--- config.mk ---
export PLATFORM = asap7
export DESIGN_NAME = uart_tx
export DESIGN_NICKNAME = d
export VERILOG_FILES = /design/src/rtl/uart_tx.sv
export SDC_FILE = /design/constraint.sdc
export NUM_CORES = 1
export LEC_CHECK = 0
export BUFFER_PORTS_ARGS = -buffer_cell BUFx2_ASAP7_75t_R
export CORE_ASPECT_RATIO = 1.1
export CORE_UTILIZATION = 50
export CORNER = BC
export CTS_BUF_LIST = BUFx4_ASAP7_75t_R
export DETAILED_ROUTE_END_ITERATION = 10
export PLACE_DENSITY = 0.72
export SYNTH_ARGS = -nofsm -noshare
export SYNTH_HDL_FRONTEND = slang
export SYNTH_SLANG_ARGS = --single-unit
export TNS_END_PERCENT = 1
--- constraint.sdc ---
# times in ps, capacitances in fF
create_clock -name clk -period 250 [get_ports clk]
set_input_delay 62.5 -clock clk [delete_from_list [all_inputs] [get_ports clk]]
set_output_delay 62.5 -clock clk [all_outputs]
set_load 5 [all_outputs]
--- src/rtl/uart_tx.sv ---
// 8N1-style UART transmitter: start bit, DATA_BITS data bits LSB first, STOP_BITS stop bits, N clk per bit.
// Line falls one cycle after accept; tx_ready is high only while idle, so a held tx_valid waits for the frame to end.
module uart_tx #(
    parameter int DATA_BITS = 8,
    parameter int STOP_BITS = 1
) (
    input  logic                 clk,
    input  logic                 reset,
    input  logic [15:0]          baud_rate_control,
    input  logic [DATA_BITS-1:0] tx_data,
    input  logic                 tx_valid,
    output logic                 tx_ready,
    output logic                 data_line,
    output logic                 tx_busy,
    output logic                 tx_done
);

    localparam logic [3:0] LAST_DATA = 4'(DATA_BITS - 1);
    localparam logic [3:0] LAST_STOP = 4'(STOP_BITS - 1);

    typedef enum logic [1:0] {
        IDLE  = 2'd0,
        START = 2'd1,
        DATA  = 2'd2,
        STOP  = 2'd3
    } state_e;

    state_e                 state_q;
    logic [DATA_BITS-1:0]   shift_q;
    logic [15:0]            n_q;
    logic [15:0]            baud_cnt_q;
    logic [3:0]             bit_cnt_q;
    logic                   line_q;
    logic                   ready_q;
    logic                   busy_q;
    logic                   done_q;

    logic [15:0]            n_d;
    logic [15:0]            baud_cnt_d;
    logic                   baud_last;
    logic                   baud_pre_last;

    // Bit periods below 2 cycles cannot be represented by the counter scheme, so clamp.
    assign n_d           = (baud_rate_control < 16'd2) ? 16'd2 : baud_rate_control;
    assign baud_cnt_d    = baud_cnt_q + 16'd1;
    assign baud_last     = (baud_cnt_q == n_q - 16'd1);
    assign baud_pre_last = (baud_cnt_q == n_q - 16'd2);

    always_ff @(posedge clk or negedge reset) begin
        if (!reset) begin
            state_q    <= IDLE;
            shift_q    <= '0;
            n_q        <= 16'd2;
            baud_cnt_q <= 16'd0;
            bit_cnt_q  <= 4'd0;
            line_q     <= 1'b1;
            ready_q    <= 1'b1;
            busy_q     <= 1'b0;
            done_q     <= 1'b0;
        end else begin
            done_q <= 1'b0;
            case (state_q)
                IDLE: begin
                    if (tx_valid && ready_q) begin
                        shift_q    <= tx_data;
                        n_q        <= n_d;
                        baud_cnt_q <= 16'd0;
                        bit_cnt_q  <= 4'd0;
                        line_q     <= 1'b0;
                        ready_q    <= 1'b0;
                        busy_q     <= 1'b1;
                        state_q    <= START;
                    end
                end
                START: begin
                    if (baud_last) begin
                        baud_cnt_q <= 16'd0;
                        line_q     <= shift_q[0];
                        state_q    <= DATA;
                    end else begin
                        baud_cnt_q <= baud_cnt_d;
                    end
                end
                DATA: begin
                    if (baud_last) begin
                        baud_cnt_q <= 16'd0;
                        if (bit_cnt_q == LAST_DATA) begin
                            bit_cnt_q <= 4'd0;
                            line_q    <= 1'b1;
                            state_q   <= STOP;
                        end else begin
                            bit_cnt_q <= bit_cnt_q + 4'd1;
                            shift_q   <= shift_q >> 1;
                            line_q    <= shift_q[1];
                        end
                    end else begin
                        baud_cnt_q <= baud_cnt_d;
                    end
                end
                STOP: begin
                    // Raise done one edge early so it is visible during the final stop cycle.
                    if (bit_cnt_q == LAST_STOP && baud_pre_last) begin
                        done_q <= 1'b1;
                    end
                    if (baud_last) begin
                        baud_cnt_q <= 16'd0;
                        if (bit_cnt_q == LAST_STOP) begin
                            bit_cnt_q <= 4'd0;
                            ready_q   <= 1'b1;
                            busy_q    <= 1'b0;
                            state_q   <= IDLE;
                        end else begin
                            bit_cnt_q <= bit_cnt_q + 4'd1;
                        end
                    end else begin
                        baud_cnt_q <= baud_cnt_d;
                    end
                end
                default: begin
                    state_q <= IDLE;
                    line_q  <= 1'b1;
                    ready_q <= 1'b1;
                    busy_q  <= 1'b0;
                end
            endcase
        end
    end

    assign data_line = line_q;
    assign tx_ready  = ready_q;
    assign tx_busy   = busy_q;
    assign tx_done   = done_q;

endmodule
--- asap7_excerpts/config.mk ---
# Some lines of asap7/config.mk
# The design's config.mk overrides what is set with ?=.
export DONT_USE_CELLS          = *x1p*_ASAP7* *xp*_ASAP7*
export DONT_USE_CELLS          += SDF* ICG*
export IO_PLACER_H             ?= M4
export IO_PLACER_V             ?= M5
export MIN_ROUTING_LAYER       ?= M2
export MIN_CLK_ROUTING_LAYER   ?= M4
export MAX_ROUTING_LAYER       ?= M7
--- asap7_excerpts/tech.lef ---
# Some lines of asap7/lef/asap7_tech_1x_201209.lef
LAYER M2
  TYPE ROUTING ;
  DIRECTION HORIZONTAL ;
  WIDTH 0.018 ;
  PITCH 0.045 0.036 ;
END M2
LAYER M3
  TYPE ROUTING ;
  DIRECTION VERTICAL ;
  PITCH 0.036 ;
  WIDTH 0.018 ;
END M3
LAYER M4
  TYPE ROUTING ;
  DIRECTION HORIZONTAL ;
  PITCH 0.048 ;
  WIDTH 0.024 ;
END M4
LAYER M5
  TYPE ROUTING ;
  DIRECTION VERTICAL ;
  PITCH 0.048 ;
  WIDTH 0.024 ;
END M5
LAYER M6
  TYPE ROUTING ;
  DIRECTION HORIZONTAL ;
  PITCH 0.064 ;
  WIDTH 0.032 ;
END M6
LAYER M7
  TYPE ROUTING ;
  DIRECTION VERTICAL ;
  PITCH 0.064 ;
  WIDTH 0.032 ;
  TYPE ROUTING ;
  DIRECTION VERTICAL ;
END M7
# Some lines of asap7/lef/asap7sc7p5t_28_R_1x_220121a.lef
SITE asap7sc7p5t
  CLASS CORE ;
  SIZE 0.054 BY 0.270 ;
END asap7sc7p5t
--- asap7_excerpts/setRC.tcl ---
# Some lines of asap7/setRC.tcl
# kohm/um and fF/um, for estimates until the routed wires are extracted.
set_layer_rc -layer M2 -resistance 4.62311E-02 -capacitance 1.84542E-01
set_layer_rc -layer M3 -resistance 3.63251E-02 -capacitance 1.53955E-01
set_layer_rc -layer M4 -resistance 2.03083E-02 -capacitance 1.89434E-01
set_layer_rc -layer M5 -resistance 1.93005E-02 -capacitance 1.71593E-01
set_layer_rc -layer M6 -resistance 1.18619E-02 -capacitance 1.76146E-01
set_layer_rc -layer M7 -resistance 1.25311E-02 -capacitance 1.47030E-01
set_wire_rc -signal -resistance 3.23151E-02 -capacitance 1.73323E-01
set_wire_rc -clock -resistance 5.13971E-02 -capacitance 1.44549E-01
--- asap7_excerpts/cells.lib ---
/* An excerpt, not the whole library; the values are those that the flow read. Cells: for some kinds
   of gate, the type with the most total area after synthesis (run 1). It also covers part of the
   worst setup path after synthesis (run 1). Delay tables are given for some arcs of that path, cut
   to the rows and columns near its slews and loads. The other tables are samples, cut to their
   first index points. All files have the units and conditions of the first. Everything else is left
   out. */
/* asap7/lib/NLDM/asap7sc7p5t_AO_RVT_FF_nldm_211120.lib.gz */
library (asap7sc7p5t_AO_RVT_FF_nldm_211120) {
  delay_model : table_lookup;
  capacitive_load_unit (1,ff);
  leakage_power_unit : "1pW";
  time_unit : "1ps";
  voltage_unit : "1V";
  nom_temperature : 0;
  nom_voltage : 0.77;
  operating_conditions (PVT_0P77V_0C) {
    process : 1;
    temperature : 0;
    voltage : 0.77;
  }
  cell (AO21x1_ASAP7_75t_R) {
    area : 0.08748;
    leakage_power () {
      value : 82.0151;
    }
    pin (Y) {
      direction : output;
      function : "(A1 * A2) + (B)";
    }
    pin (A1) {
      direction : input;
      capacitance : 0.620008;
    }
    pin (A2) {
      direction : input;
      capacitance : 0.634173;
    }
    pin (B) {
      direction : input;
      capacitance : 0.634463;
    }
  }
}
/* asap7/lib/NLDM/asap7sc7p5t_INVBUF_RVT_FF_nldm_220122.lib.gz */
library (asap7sc7p5t_INVBUF_RVT_FF_nldm_211120) {
  lu_table_template (delay_template_7x7_x1) {
    variable_1 : input_net_transition;
    variable_2 : total_output_net_capacitance;
  }
  cell (BUFx6f_ASAP7_75t_R) {
    area : 0.1458;
    pin (Y) {
      direction : output;
      function : "A";
      timing () {
        related_pin : "A";
        timing_sense : positive_unate;
        timing_type : combinational;
        cell_rise (delay_template_7x7_x1) {
          index_1 ("10, 20");
          index_2 ("5.76, 11.52");
          values ( \
            "14.4453, 17.3573", \
            "17.0001, 19.9247" \
          );
        }
      }
    }
    pin (A) {
      direction : input;
      capacitance : 1.33316;
    }
  }
}
/* asap7/lib/NLDM/asap7sc7p5t_SIMPLE_RVT_FF_nldm_211120.lib.gz */
library (asap7sc7p5t_SIMPLE_RVT_FF_nldm_250407) {
  lu_table_template (delay_template_7x7) {
    variable_1 : input_net_transition;
    variable_2 : total_output_net_capacitance;
  }
  cell (AND3x1_ASAP7_75t_R) {
    area : 0.08748;
    pin (Y) {
      direction : output;
      function : "(A * B * C)";
      timing () {
        related_pin : "B";
        timing_sense : positive_unate;
        timing_type : combinational;
        cell_rise (delay_template_7x7) {
          index_1 ("20, 40, 80");
          index_2 ("0.72, 1.44");
          values ( \
            "19.5793, 22.1907", \
            "22.2795, 24.9614", \
            "26.2325, 28.9676" \
          );
        }
      }
    }
    pin (A) {
      direction : input;
      capacitance : 0.653322;
    }
    pin (B) {
      direction : input;
      capacitance : 0.612447;
    }
    pin (C) {
      direction : input;
      capacitance : 0.645417;
    }
  }
  cell (AND5x2_ASAP7_75t_R) {
    area : 0.2916;
    pin (Y) {
      direction : output;
      function : "(A * B * C * D * E)";
      timing () {
        related_pin : "C";
        timing_sense : positive_unate;
        timing_type : combinational;
        cell_rise (delay_template_7x7) {
          index_1 ("10, 20");
          index_2 ("5.76, 11.52, 23.04");
          values ( \
            "35.4677, 44.536, 60.7113", \
            "37.1542, 46.2272, 62.4061" \
          );
        }
      }
      timing () {
        related_pin : "D";
        timing_sense : positive_unate;
        timing_type : combinational;
        cell_rise (delay_template_7x7) {
          index_1 ("10, 20");
          index_2 ("5.76, 11.52, 23.04");
          values ( \
            "36.7205, 45.7916, 61.9749", \
            "38.3119, 47.3859, 63.571" \
          );
        }
      }
      timing () {
        related_pin : "E";
        timing_sense : positive_unate;
        timing_type : combinational;
        cell_rise (delay_template_7x7) {
          index_1 ("10, 20");
          index_2 ("5.76, 11.52");
          values ( \
            "36.7176, 45.8078", \
            "37.9501, 47.04" \
          );
        }
      }
    }
    pin (A) {
      direction : input;
      capacitance : 1.08663;
    }
    pin (B) {
      direction : input;
      capacitance : 1.0386;
    }
    pin (C) {
      direction : input;
      capacitance : 1.07039;
    }
    pin (D) {
      direction : input;
      capacitance : 1.03709;
    }
    pin (E) {
      direction : input;
      capacitance : 1.02537;
    }
  }
  cell (XNOR2x2_ASAP7_75t_R) {
    area : 0.16038;
    cell_leakage_power : 154.365;
    leakage_power () {
      value : 154.365;
    }
    pin (Y) {
      direction : output;
      function : "(A * B) + (!A * !B)";
      timing () {
        related_pin : "B";
        timing_sense : non_unate;
        timing_type : combinational;
        cell_rise (delay_template_7x7) {
          index_1 ("10, 20");
          index_2 ("1.44, 2.88");
          values ( \
            "21.748, 24.0141", \
            "24.3823, 26.647" \
          );
        }
      }
    }
    pin (A) {
      direction : input;
      capacitance : 1.08224;
    }
    pin (B) {
      direction : input;
      capacitance : 1.01434;
    }
  }
}
/* asap7/lib/NLDM/asap7sc7p5t_SEQ_RVT_FF_nldm_220123.lib */
library (asap7sc7p5t_SEQ_RVT_FF_nldm_220123) {
  lu_table_template (delay_template_7x7) {
    variable_1 : input_net_transition;
    variable_2 : total_output_net_capacitance;
  }
  power_lut_template (passive_power_template_7x1) {
    variable_1 : input_transition_time;
  }
  cell (DFFASRHQNx1_ASAP7_75t_R) {
    area : 0.37908;
    leakage_power () {
      value : 190.671;
    }
    pin (QN) {
      direction : output;
      function : "IQN";
      timing () {
        related_pin : "CLK";
        timing_sense : non_unate;
        timing_type : rising_edge;
        cell_rise (delay_template_7x7) {
          index_1 ("5, 10, 20");
          index_2 ("0.72, 1.44");
          values ( \
            "36.9439, 40.4758", \
            "38.459, 42.001", \
            "41.1668, 44.7092" \
          );
        }
      }
    }
    pin (CLK) {
      direction : input;
      capacitance : 0.503152;
      internal_power () {
        when : "(!D * !RESETN * !SETN * !QN)";
        rise_power (passive_power_template_7x1) {
          index_1 ("5, 10");
          values ( \
            "0.3345, 0.32966" \
          );
        }
      }
    }
    pin (D) {
      direction : input;
      capacitance : 0.623429;
    }
    pin (RESETN) {
      direction : input;
      capacitance : 0.802909;
    }
    pin (SETN) {
      direction : input;
      capacitance : 1.16446;
    }
    ff (IQN,IQNN) {
      clear : "!SETN";
      clocked_on : "CLK";
      next_state : "!D";
      preset : "!RESETN";
    }
  }
}
; Word-level counts from Yosys, hierarchy flattened
; Cells that the tools add are included.
; W data, S select, Z words.
[op_classes]
addsub = 4
order_cmp = 1
n_eq_ne = 13
n_mux = 35
reduce_logical = 15
[op_table]
columns = operator, n
row1 = $mux W16, 3
row2 = $eq A16 B16 Y1, 2
row3 = $pmux W16 S2, 1
row4 = $mux W8, 3
row5 = $mux W4, 5
row6 = $add A16 B1 Y16 const B, 1
row7 = $lt A16 B2 Y1 const B, 1
row8 = $pmux W8 S2, 1
row9 = $reduce_and A4 Y1, 4
row10 = $sub A16 B1 Y16 const B, 1
row11 = $sub A16 B2 Y16 const B, 1
row12 = $ne A2 B2 Y1 const B, 7
row13 = $mux W2, 6
row14 = $pmux W4 S3, 1
row15 = $mux W1, 11
row16 = $pmux W2 S4, 1
row17 = $reduce_and A6 Y1, 1
row18 = $reduce_bool A3 Y1, 2
row19 = $add A4 B1 Y4 const B, 1
row20 = $eq A2 B2 Y1 const B, 2
row21 = $eq A4 B3 Y1 const B, 1
row22 = $logic_not A4 Y1, 1
row23 = $pmux W1 S2, 2
row24 = $reduce_bool A2 Y1, 2
row25 = other kinds (6), 7
[totals]
ff_bits = 50
input_bits = 27
output_inout_bits = 4
word_cells = 77

; Longest topological paths before layout
; Gate-level depths: netlist (run 1).
[depth]
depth_word = 5
depth_mapped = 10
ltp_nobuf = 7

; Worst setup path after synthesis (run 1)
; OpenSTA, ideal clock, no wires.
[synth_path]
path_kind = reg2reg
start = reg n_q[2]
end = reg state_q[1]
setup_time_ps = 14.7
arrival_ps = 261.7
required_ps = 235.3
path_slack_ps = -26.4
stages_incl_launch_ff = 10
n_path_buf = 2
synth_period_minus_slack_ps = 276.4
path_cell_list = DFFASRHQNx1 > BUFx6f > AND5x2 > BUFx6f > AND5x2 > XNOR2x1 > AND5x2 > AND5x2 > AND3x1 > XNOR2x2
[synth_via]
elab_chain_cells = 4
word_cells_on_any_way = 6
classes_between = 1 x add/sub / 4 x eq/ne / 1 x reduce/logical
[synth_rtl]
columns = element, line_no
row1 = from (decl), 30  ; logic [15:0] n_q;
row2 = from (signal assigned), 66  ; n_q <= n_d;
row3 = $sub A16 B1 Y16 (*), 46  ; assign baud_last = (baud_cnt_q == n_q - 16'd1);
row4 = $eq A16 B16 Y1 (*), 46
row5 = $ne A2 B2 Y1 (no source line), -
row6 = $reduce_and A6 Y1 (no source line) (*), -
row7 = to (signal assigned), 51  ; state_q <= IDLE;
row8 = to (signal assigned), 72  ; state_q <= START;
row9 = to (signal assigned), 79  ; state_q <= DATA;
row10 = to (decl), 28  ; state_e state_q;
; Mark *: on every way between the ends. The rest lies on a longest branch, timed or not.
; A chain may end at the register's enable or synchronous reset.

; Worst setup path after layout (run 1)
[layout_path]
start = reg n_q[4]
end = reg shift_q[3]
[layout_via]
elab_chain_cells = 4
[layout_rtl]
columns = element, line_no
row1 = $sub A16 B1 Y16, 46
row2 = $eq A16 B16 Y1, 46
row3 = $ne A2 B2 Y1 (no source line), -
row4 = $reduce_and A4 Y1 (no source line), -
row5 = to (signal assigned), 65  ; shift_q <= tx_data;
row6 = to (signal assigned), 93  ; shift_q <= shift_q >> 1;
row7 = to (decl), 29  ; logic [DATA_BITS-1:0] shift_q;
; Every way passes these cells.

; Use of the excerpt's cells after synthesis (run 1)
[synth_cells_by_type]
columns = cell_type, n, area_um2
row1 = DFFASRHQNx1, 50, 18.954
row2 = AO21x1, 33, 2.887
row3 = XNOR2x2, 18, 2.887
row4 = AND3x1, 32, 2.799
row5 = BUFx6f, 9, 1.312
row6 = AND5x2, 4, 1.166
row7 = other types (31), 231, 22.380
row8 = all cells, 377, 52.386

; Worst setup path after synthesis (run 1), arc by arc
; OpenSTA, ideal clock, no wires.
[synth_path_start]
path_kind = reg2reg
launch_clock_arrival_ps = 0.0
[synth_path_arcs]
columns = cell_type, pins, edge_in_out, in_slew_ps, fanout, load_cap_fF, cell_delay_ps
row1 = DFFASRHQNx1, CLK->QN, rise->rise, 0.0, 1, 1.33, 38.4
row2 = BUFx6f, A->Y, rise->rise, 17.7, 9, 7.30, 17.2
row3 = AND5x2, E->Y, rise->rise, 10.9, 2, 1.89, 30.7
row4 = BUFx6f, A->Y, rise->rise, 13.8, 10, 8.47, 16.8
row5 = AND5x2, E->Y, rise->rise, 12.0, 1, 1.68, 30.5
row6 = XNOR2x1, B->Y, rise->rise, 13.4, 2, 1.69, 17.7
row7 = AND5x2, D->Y, rise->rise, 16.8, 1, 1.07, 30.4
row8 = AND5x2, C->Y, rise->rise, 11.2, 10, 6.85, 37.4
row9 = AND3x1, B->Y, rise->rise, 27.9, 1, 1.01, 21.7
row10 = XNOR2x2, B->Y, rise->rise, 11.3, 1, 0.62, 20.8
[synth_path_end]
arrival_ps = 261.7
required_ps = 235.3
path_slack_ps = -26.4

==> impl_results.md, run 1 <==
- Synth Flop Type: DFFASRHQNx1
- Worst path most repeated cell: AND5x2
- First-pass GRT wire length: 1740 um
- Largest family of logic cells by synthesized area: simple AND/OR/NAND/NOR gates
- GRT Residual Overflow: 0
- Core area: 102 um2
- Top Ports: 31
- RR Startpoint: n_q[4]
- Max Freq: 3780 MHz
- Final worst slack: -14.4 ps
- Remaining DRCs: 0
- Layout Nets: 529
- Ys async rst share: 1.00
- Sequential fraction of the synthesis area: 0.362
- DRT iter0 DRCs: 82
- Area Overhead vs Synth: 21.2%
- Crit path max fanout: 8
- Tot GR Track Use: 0.0892
- FF-to-FF setup slack: -14 ps
- Commonest non-fill, non-tap cell in the layout: BUFx3
- Hold buffers post-CTS: 0
- Pwr/cell area: 6070 nW/um2
- XOR/XNOR share of the synthesized area: 0.101
- Largest net degree at the start of global routing: 35
- Critical Path RT: 290 ps
- Adder-Cell Fraction of Synth Area: 0
- Share of cells above drive strength 1: 0.390
- Post-synth top area cell: DFFASRHQNx1
- Crit-path cells: AND5x2 > BUFx6f > AND5x2 > XNOR2x1 > AND5x2 > AND5x2 > OAI22x1 > AO221x2
- Post-synth top area share: 0.362
- Cts bufs inserted: 5
- Netlist cell types: 37
- Worst path arrival time: 304 ps
- Stages on worst setup path: 8
- Post-Synthesis Cells: 377
- Area after DPL: 62.6 um2
- Failing checks: setup timing
- H-Tree Depth: 2
- Worst relative slew slack: 0.644
- Minimum clock period after layout: 264 ps
- Root buf cell: BUFx4
- Yosys warnings: 1
- Crit path max-delay family: simple AND/OR/NAND/NOR gates
- Routed WL per cell: 1.83 um
- Crit Path Category: reg -> reg
- Hold depth: 2
- # setup viols final: 33
- Setup Buffers After CTS: 0
- Slowest cell on the critical path: DFFASRHQNx1
- Hold Violations, Final: 0
- Max-Cap Viols: 0
- Clock Skew: 3.29 ps
- Worst skew pair latency: 44 ps
- Register-to-Register Path Depth: 8
- Post-synthesis compound-gate area fraction: 0.171
- Final HPWL DP: 849 um
- Mean post-synth cell area: 0.139 um2
- Initial core utilization: 0.512
- Antenna Cells: 0
- Placer Congestion: 0.616
- Routed wire length: 1060 um
- DRT Pass-1 Iters: 3
- Worst Hold Class: in -> reg
- Design area: 63.5 um2
- RR Endpoint: shift_q[3]
- Reg clk slew, reported paths: 21 ps
- Outcome: complete, but fails checks
- Yosys reg bits: 50
- Via density: 6.71
- Routed Antenna Nets: 0
- Deepest clock path buffer count: 2
- Die span in x: 11.8 um
- Crit path launch type: flip-flop
- Crit share post-route: 1.06
- RSZ-0062 raised after global routing: true
- Commonest non-fill, non-tap cells in the layout: BUFx3 (55), DFFASRHQNx1 (50), TIEHIx1 (50)
- Post-Syn Area: 52.4 um2
- Crit path capture type: flip-flop
- Vias in the first global route: 3719
- Buffers added on ports: 30
- Slew Viols, Final: 0
- Peak VDD IR: 3.48 mV
- Die Area: 150 um2
- Vias: 3892
- Crit path largest cell delay: 46 ps
- Measured slew at the worst slew-check pin: 114 ps
- Clk sinks: 50
- Pre-CTS setup slack: -12.8 ps
- Chip height: 12.7 um
- Worst Path Buf+Inv: 1
- CTS tree: built
- Hold Crit Start: baud_rate_control[0]
- Simple logic cell fraction of the synthesized area: 0.292
- # rows: 39
- Top cells by area, synth: DFFASRHQNx1 (36%), AO21x1 (5.5%), XNOR2x2 (5.5%)
- Leakage: 41.0 nW
- Hold endpoint: n_q[0]
[per-layer routing]
metal,GRT usage,routed length [um],vias up
M7,0,0,-
M6,0,0,0
M5,0.0230,27,0
M4,0.0230,91,29
M3,0.195,567,219
M2,0.192,375,2124
M1,-,-,1520
[worst register-to-register path: stages, from the launching register on]
cell and delay (ps):
DFFASRHQNx1 46, AND5x2 38, BUFx6f 18, AND5x2 24
XNOR2x1 19, AND5x2 28, AND5x2 31, OAI22x1 26
AO221x2 31
[metrics by stage]
step | hold WS [ps] | util | power, mW | instances | TNS (ps)
CTS | 28.5 | 0.620 | 0.387 | 580 | -169
detailed placement | 46.5 | 0.612 | 0.235 | 572 | -195
floorplan | 36.7 | - | 0.217 | 426 | -238
global placement | 46.2 | 0.612 | 0.235 | 572 | -106
finish | 28.3 | 0.620 | 0.385 | 580 | -261
global route | 27.3 | 0.620 | 0.397 | 580 | -371
[cells in the mapped netlist, types with 2 or more instances]
cell type,n
INVx1,35
DFFASRHQNx1,50
AND3x1,32
OR3x1,11
NAND3x1,2
BUFx3,3
OR2x2,10
OAI21x1,10
AO32x1,6
AND5x1,9
AND4x1,10
XNOR2x2,18
AO221x2,5
OR4x1,8
AND2x4,2
OAI22x1,2
NAND2x1,22
BUFx2,10
OA22x2,2
OA21x2,10
NOR2x1,19
AOI21x1,4
AOI22x1,2
AO21x1,33
OA211x2,6
AND2x2,20
AND4x2,2
XOR2x2,14
BUFx6f,9
AND5x2,4
[timing repair]
item	4_1_cts	5_1_grt
resized for setup	1	1
setup endpoints to repair	34	34
gates cloned	1	0
pin swaps	11	2
[how the worst max path moves through the flow]
stage | from | to | slack [ps]
floorplan | n_q[0] | state_q[1] | -13
global placement | n_q[4] | shift_q[5] | -9
detailed placement | n_q[4] | shift_q[3] | -13
CTS | n_q[4] | shift_q[3] | -12
global route | n_q[4] | shift_q[3] | -18
finish | n_q[4] | shift_q[3] | -14
[logic make-up after synthesis]
logic type	after synthesis
buf+inv	57
flops	50
simple gates	154
other cells	1
compound gates	82
xor+xnor	33
[area by class of cell]
type                       count  area [um2]
clock buffer                   6       0.612
clock inverter                 1      0.0875
inverter                      35        1.53
tie                           50        2.19
fill                         531        38.9
timing repair buffer          90        7.73
multi-input combinational    270        30.1
sequential                    50        19.0
tap                           78        2.27
[state kept, by name, summed over array words and instances (netlist names), 2 cells and up]
signal	cells
shift_q	8
state_q	2
baud_cnt_q	16
bit_cnt_q	4
n_q	16
[power breakdown]
group,switching (mW),internal [mW]
clock,0.0955,0.0604
combinational,0.0188,0.0103
sequential,0.000307,0.200
total,0.115,0.271
No activity file was read; power rests on OpenSTA's default activity.
==> run 2, diff against run 1 <==
--- a/config.mk
+++ b/config.mk
@@ -5,13 +5,15 @@
 export SDC_FILE = /design/constraint.sdc
 export NUM_CORES = 1
 export LEC_CHECK = 0
+export ABC_AREA = 1
 export BUFFER_PORTS_ARGS = -buffer_cell BUFx2_ASAP7_75t_R
 export CORE_ASPECT_RATIO = 1.1
 export CORE_UTILIZATION = 50
 export CORNER = BC
 export CTS_BUF_LIST = BUFx4_ASAP7_75t_R
 export DETAILED_ROUTE_END_ITERATION = 10
-export PLACE_DENSITY = 0.72
+export PLACE_DENSITY = 0.71
+export SKIP_LAST_GASP = 1
 export SYNTH_ARGS = -nofsm -noshare
 export SYNTH_HDL_FRONTEND = slang
 export SYNTH_SLANG_ARGS = --single-unit
==> run 2 against run 1 <==
Compared with the run above:
- the run still ends with setup timing unresolved
- via count is 8.3% higher
- largest cell class unchanged
- final area increased by 12%
- worst hold slack better by 1.2 ps
- combinational power decreased by 2%
- total power increased by 1.9%
- clock power is essentially flat
- critical path depth up 4
==> impl_results.md, run 2 <==
- Worst Hold Class: in -> reg
- Largest net degree at the start of global routing: 29 (-17%)
- Total Power: 0.392 mW (+1.9%)
- Clock Skew: 3.20 ps (-0.0900 ps)
- GRT Residual Overflow: 0 (unchanged)
- Crit-path cells: NAND2x2 > NOR2x2 > NAND2x2 > NOR2x1 > XOR2x2 > AOI21x1 > NAND2x2 > NOR2x2 > AOI21x1 > NOR2x2 > BUFx6f > NOR2x1
- Share of cells above drive strength 1: 0.322 (-0.0683)
- Pwr/cell area: 5500 nW/um2 (-9.3%)
- Critical Path RT: 281 ps (-9 ps)
- Ys async rst share: 1.00 (unchanged)
- Slew Viols, Final: 0 (unchanged)
- Mean post-synth cell area: 0.130 um2 (-6.5%)
- Crit path capture type: flip-flop
- Root buf cell: BUFx4
- Tot GR Track Use: 0.0906 (+0.00141)
- Vias in the first global route: 4002 (+7.6%)
- Routed Antenna Nets: 0 (unchanged)
- Post-Synthesis Cells: 459 (+22%)
- Die span in x: 12.4 um (+5.6%)
- Post-synth top area cell: DFFASRHQNx1
- Failing checks: setup timing
- Hold buffers post-CTS: 0 (unchanged)
- Top Ports: 31 (unchanged)
- Leakage: 47.1 nW (+15%)
- Measured slew at the worst slew-check pin: 97.6 ps (-16.1 ps)
- Crit path largest cell delay: 56 ps (+10 ps)
- Crit path launch type: flip-flop
- Crit Path Category: reg -> reg
- Yosys reg bits: 50 (unchanged)
- Area after DPL: 69.8 um2 (+11%)
- Vias: 4214 (+8.3%)
- Top cells by area, synth: DFFASRHQNx1 (32%), NOR2x1 (8.7%), NAND2x1 (8.1%)
- Cts bufs inserted: 5 (unchanged)
- Buffers added on ports: 30 (unchanged)
- Antenna Cells: 0 (unchanged)
- Outcome: complete, but fails checks
- Final HPWL DP: 969 um (+14%)
- RSZ-0062 raised after global routing: true
- Worst path arrival time: 294 ps (-11 ps)
- Placed Cells: 663 (+16%)
- Synth Flop Type: DFFASRHQNx1
- Crit path max fanout: 8 (unchanged)
- Worst relative slew slack: 0.695 (+0.0504)
- Synth top cells by count: INVx1 (64), NOR2x1 (59), NAND2x1 (55)
- Commonest non-fill, non-tap cell in the layout: INVx1
- Routed wire length: 1170 um (+10%)
- # rows: 42 (+7.7%)
- Biggest regs: baud_cnt_q: 16 flops, n_q: 16 flops, shift_q: 8 flops
- Post-synth top area share: 0.318 (-0.0440)
- Final Non-Filler Cells: 677 (+17%)
- DRT iter0 DRCs: 48 (-41%)
- Yosys warnings: 1 (unchanged)
- H-Tree Depth: 2 (unchanged)
- Max Freq: 3810 MHz (+0.77%)
- Count leader, synth: INVx1
- Minimum clock period after layout: 262 ps (-2.01 ps)
- Initial core utilization: 0.507 (-0.00450)
- Hold Violations, Final: 0 (unchanged)
- DRT Pass-1 Iters: 4 (+1)
- Via density: 6.22 (-7.2%)
- Deepest clock path buffer count: 2 (unchanged)
- Remaining DRCs: 0 (unchanged)
- Reg clk slew, reported paths: 21 ps (about the same)
- Die Area: 167 um2 (+12%)
- Netlist cell types: 38 (+2.7%)
- Commonest non-fill, non-tap cells in the layout: INVx1 (64), NOR2x1 (58), NAND2x1 (55), BUFx3 (55)
- First-pass GRT wire length: 1920 um (+11%)
- Chip height: 13.5 um (+5.6%)
- Core area: 118 um2 (+15%)
- Layout Nets: 620 (+17%)
- Hold slack: 29.5 ps (+1.23 ps)
- Sequential fraction of the synthesis area: 0.318 (-0.0440)
- Peak VDD IR: 3.67 mV (+5.4%)
- Placer Congestion: 0.597 (-3.1%)
- Slowest cell on the critical path: DFFASRHQNx1
- Worst skew pair latency: 44 ps (about the same)
- Crit share post-route: 1.05 (-0.00805)
- # setup viols final: 28 (-15%)
- Area Overhead vs Synth: 19.6%
- Final worst slack: -12.4 ps (+2.01 ps)
- Design area: 71.3 um2 (+12%)
- Max-Cap Viols: 0 (unchanged)
- Setup TNS: -215 ps (+45.2 ps)
- Routed WL per cell: 1.73 um (-5.6%)
- Post-Syn Area: 59.6 um2 (+14%)
- CTS tree: built
- Clk sinks: 50 (unchanged)
[run 2: final timing paths]
check / startpoint / end / slack [ps] / depth (start not counted)
setup / recovery: n_q[1] / baud_cnt_q[3] / -12 / 12
hold / removal: baud_rate_control[15] / n_q[15] / 30 / 2
setup reg to reg: n_q[1] / baud_cnt_q[3] / -12 / 12
hold reg to reg: tx_busy / tx_busy / 38 / 1
max in group asynchronous: reset / shift_q[0] / 159 / 2
min in group asynchronous: reset / baud_cnt_q[6] / 32 / 1
[run 2: routing by layer]
layer	vias to the layer above	GRT usage	wire (um)	share of wire
M3	195	0.199	625	0.53
M5	0	0.0193	25	0.021
M6	0	0	0	0
M4	23	0.0224	95	0.081
M7	-	0	0	0
M1	1676	-	-	-
M2	2320	0.196	423	0.36
[run 2: layout make-up]
cell class | instances | area [um2]
clock buffers | 6 | 0.612
clock inverters | 1 | 0.0875
fillers | 628 | 46.3
inverters | 68 | 3.03
multi-input cells | 327 | 36.1
flip-flops and latches | 50 | 19.0
well taps | 84 | 2.45
tie cells | 50 | 2.19
repair buffers | 91 | 7.84
[run 2: worst max-delay path: cells and delay by family, from the launching register on]
kind                   cells  cell delay (ps)
AND/OR/NAND/NOR            8              114
flip-flops                 1               56
XOR/XNOR                   1               27
AO/OA/AOI/OAI              2               26
buffers and inverters      1               18
[run 2: logic make-up after synthesis]
| family | share of synthesized area |
|---|---|
| AND/OR/NAND/NOR | 0.345 |
| flip-flops | 0.318 |
| AO/OA/AOI/OAI | 0.152 |
| buffers and inverters | 0.0765 |
| other | 0.000733 |
| XOR/XNOR | 0.108 |
[run 2: what timing repair did]
item / in CTS / in global routing
setup buffers: 2 / 5
setup endpoints to repair: 31 / 34
pin swaps: 1 / 4
endpoints found under the hold margin: 0 / 0
gates resized for setup: 0 / 2
[run 2: power breakdown]
group | internal, mW | switching [mW]
clock | 0.0604 | 0.0969
sequential | 0.207 | 0
combinational | 0.00994 | 0.0184
total | 0.277 | 0.115
[run 2: per-stage QoR]
| stage | util | setup slack (ps) |
|---|---|---|
| after floorplan | - | -11.7 |
| after global placement | 0.594 | -9.56 |
| after detailed placement | 0.594 | -9.87 |
| after CTS | 0.602 | -12.0 |
| after global routing | 0.607 | -18.1 |
| final | 0.607 | -12.4 |
==> run 3, diff against run 2 <==
--- a/config.mk
+++ b/config.mk
@@ -12,7 +12,7 @@
 export CORNER = BC
 export CTS_BUF_LIST = BUFx4_ASAP7_75t_R
 export DETAILED_ROUTE_END_ITERATION = 10
-export PLACE_DENSITY = 0.71
+export PLACE_DENSITY = 0.69
 export SKIP_LAST_GASP = 1
 export SYNTH_ARGS = -nofsm -noshare
 export SYNTH_HDL_FRONTEND = slang
==> constraint.sdc (replaced) <==
# times in ps, capacitances in fF
create_clock -name clk -period 290 [get_ports clk]
set_input_delay 72.5 -clock clk [delete_from_list [all_inputs] [get_ports clk]]
set_output_delay 72.5 -clock clk [all_outputs]
set_load 5 [all_outputs]
==> run 3 against run 2 <==
Compared with the run above:
- the flow now finishes without violations
- critical path type unchanged
- worst hold slack better by 9.4 ps
- flip-flop and latch count unchanged
- wire length down 0.43%
- largest cell class unchanged
- clock skew about the same
- clock power down 13%
- total power down 13%
- die area unchanged
- critical path depth up 1
- count of clock-buffer cells in the layout unchanged
- via count down 4.1%
- cell count down 5.9%
- fmax down 5.5%
==> impl_results.md, run 3 (synthesis results as in run 2) <==
- Outcome: finished clean
- DR WL M4: 92 um (-3.2%)
- Antenna Cells: 0 (unchanged)
- Measured slew at the worst slew-check pin: 110 ps (+12.8 ps)
- Vias: 4042 (-4.1%)
- Area Overhead vs Synth: 13.2%
- Remaining DRCs: 0 (unchanged)
- Biggest regs: baud_cnt_q: 16 flops, n_q: 16 flops, shift_q: 8 flops
- Routed WL per cell: 1.83 um (+5.8%)
- Slew Viols, Final: 0 (unchanged)
- Area occupied by multi-input gates: 36.1 um2 (-0.16%)
- Reg clk slew, reported paths: 21 ps (about the same)
- Root buf cell: BUFx4
- Commonest non-fill, non-tap cells in the layout: INVx1 (64), NOR2x1 (59), NAND2x1 (55)
- Logic pwr share: 0.072 (about the same)
- Max Freq: 3600 MHz (-5.5%)
- Crit share post-route: 0.958 (-0.0918)
- RSZ-0062 raised after global routing: false
- Cts bufs inserted: 5 (unchanged)
- Pwr/cell area: 5030 nW/um2 (-8.6%)
- Crit path launch type: flip-flop
- Tot GR Track Use: 0.0893 (-0.00126)
- Seq pwr share: 0.525 (-0.002)
- Routed wire length: 1170 um (-0.43%)
- Core area: 118 um2 (unchanged)
- GRT Residual Overflow: 0 (unchanged)
- Leakage: 41.4 nW (-12%)
- Layout Nets: 580 (-6.5%)
- Hold buffers post-CTS: 0 (unchanged)
- Clock Skew: 3.16 ps (-0.0489 ps)
- Share of cells above drive strength 1: 0.271 (-0.0508)
- Final HPWL DP: 973 um (+0.37%)
- Minimum clock period after layout: 278 ps (+15.4 ps)
- Worst relative slew slack: 0.655 (-0.0401)
- Deepest clock path buffer count: 2 (unchanged)
- Chip height: 13.5 um (unchanged)
- Cell Int Power: 0.239 mW (-14%)
- M2 WL: 429 um (+1.4%)
- Worst Hold Class: in -> async
- Reg area: 19.0 um2 (unchanged)
- Routed Antenna Nets: 0 (unchanged)
- Setup Buffers After CTS: 0 (-2)
- # rows: 42 (unchanged)
- Sw Share: 0.296 (+0.00238)
- Crit path capture type: flip-flop
- Clk sinks: 50 (unchanged)
- First-pass GRT wire length: 1890 um (-1.9%)
- CTS resizes: 0 (unchanged)
- Peak VDD IR: 2.89 mV (-21%)
- DRT iter0 DRCs: 51 (+6.3%)
- Initial core utilization: 0.507 (unchanged)
- Top Ports: 31 (unchanged)
- Layout Utilization: 0.574 (-0.0325)
- Placer Congestion: 0.600 (+0.52%)
- Psw: 0.101 mW (-13%)
- Commonest non-fill, non-tap cell in the layout: INVx1
- FILL cells: 635 (+1.1%)
- Die Area: 167 um2 (unchanged)
- Hold Violations, Final: 0 (unchanged)
- Buffers added on ports: 30 (unchanged)
- H-Tree Depth: 2 (unchanged)
- M3 WL: 618 um (-1.1%)
- Placed Cells: 630 (-5.0%)
- Crit Path Category: reg -> reg
- Largest net degree at the start of global routing: 30 (+3.4%)
- Via density: 6.35 (+1.9%)
- Final Non-Filler Cells: 637 (-5.9%)
- Critical Path RT: 321 ps (+40 ps)
- Crit path max fanout: 13 (+5)
- CTS tree: built
- Worst skew pair latency: 44 ps (about the same)
- Max-Cap Viols: 0 (unchanged)
- Total Power: 0.340 mW (-13%)
- DRT Pass-1 Iters: 2 (-2)
- Die span in x: 12.4 um (unchanged)
- Setup TNS: 0 ps (+215 ps)
- Register-to-Register Path Depth: 13 (+1)
- # setup viols final: 0 (-100%)
- Clock power share: 0.403 (+0.002)
- Vias in the first global route: 3862 (-3.5%)
- Worst path arrival time: 309 ps (+16 ps)
## run 3: cell count changes in the layout (fill, tap and decap cells not counted)
cell | previous run | this run
BUFx3 | 55 | 20
BUFx6f | 5 | 1
BUFx4f | 1 | 0
NOR2x1 | 58 | 59
NOR2x2 | 17 | 16
## run 3: metal layers
metal  vias to the layer above  part of all wire  global-route usage
M5                           0             0.021              0.0200
M2                        2226              0.37               0.198
M6                           0                 0                   0
M4                          22             0.079              0.0163
M1                        1595                 -                   -
M3                         199              0.53               0.196
M7                           -                 0                   0
## run 3: layout make-up
class | instances | area share
tap | 84 | 0.0363
tie | 50 | 0.0324
clock inverter | 1 | 0.00130
timing repair buffer | 51 | 0.0605
sequential | 50 | 0.281
clock buffer | 6 | 0.00907
inverter | 68 | 0.0449
multi-input combinational | 327 | 0.535
## run 3: power by group through the flow
| stage | Clock, mW | Combinational, mW | Sequential [mW] |
|---|---|---|---|
| floorplan | 0 | 0.00865 | 0.184 |
| global placement | 0 | 0.0243 | 0.184 |
| detailed placement | 0 | 0.0244 | 0.184 |
| CTS | 0.139 | 0.0245 | 0.178 |
| global route | 0.145 | 0.0265 | 0.178 |
| finish | 0.137 | 0.0245 | 0.178 |
## run 3: worst paths after layout
path	to	from	slack, ps
min in group clk	tx_busy	tx_busy	39
max	baud_cnt_q[3]	n_q[3]	12
min reg2reg	tx_busy	tx_busy	39
max reg2reg	baud_cnt_q[3]	n_q[3]	12
max in group asynchronous	shift_q[1]	reset	187
min	baud_cnt_q[6]	reset	39
## run 3: stage by stage
step	setup WS, ps	cell area, um2	hold WS (ps)
2_1_floorplan	26.8	61.8	37.2
3_3_place_gp	21.2	66.8	38.0
3_5_place_dp	17.0	66.8	39.4
4_1_cts	14.3	67.5	38.7
5_1_grt	2.89	67.5	37.5
6_report	12.2	67.5	38.9
## run 3: worst max-delay path, stage by stage, from the launching register on
cell	delay (ps)
DFFASRHQNx1	61
NAND2x2	28
NOR2x2	17
NAND2x2	15
XOR2x1	22
INVx2	7
NAND2x1	8
NOR2x1	13
NAND2x2	13
NOR2x2	12
AOI21x1	19
NOR2x2	10
BUFx6f	24
NOR2x1	10
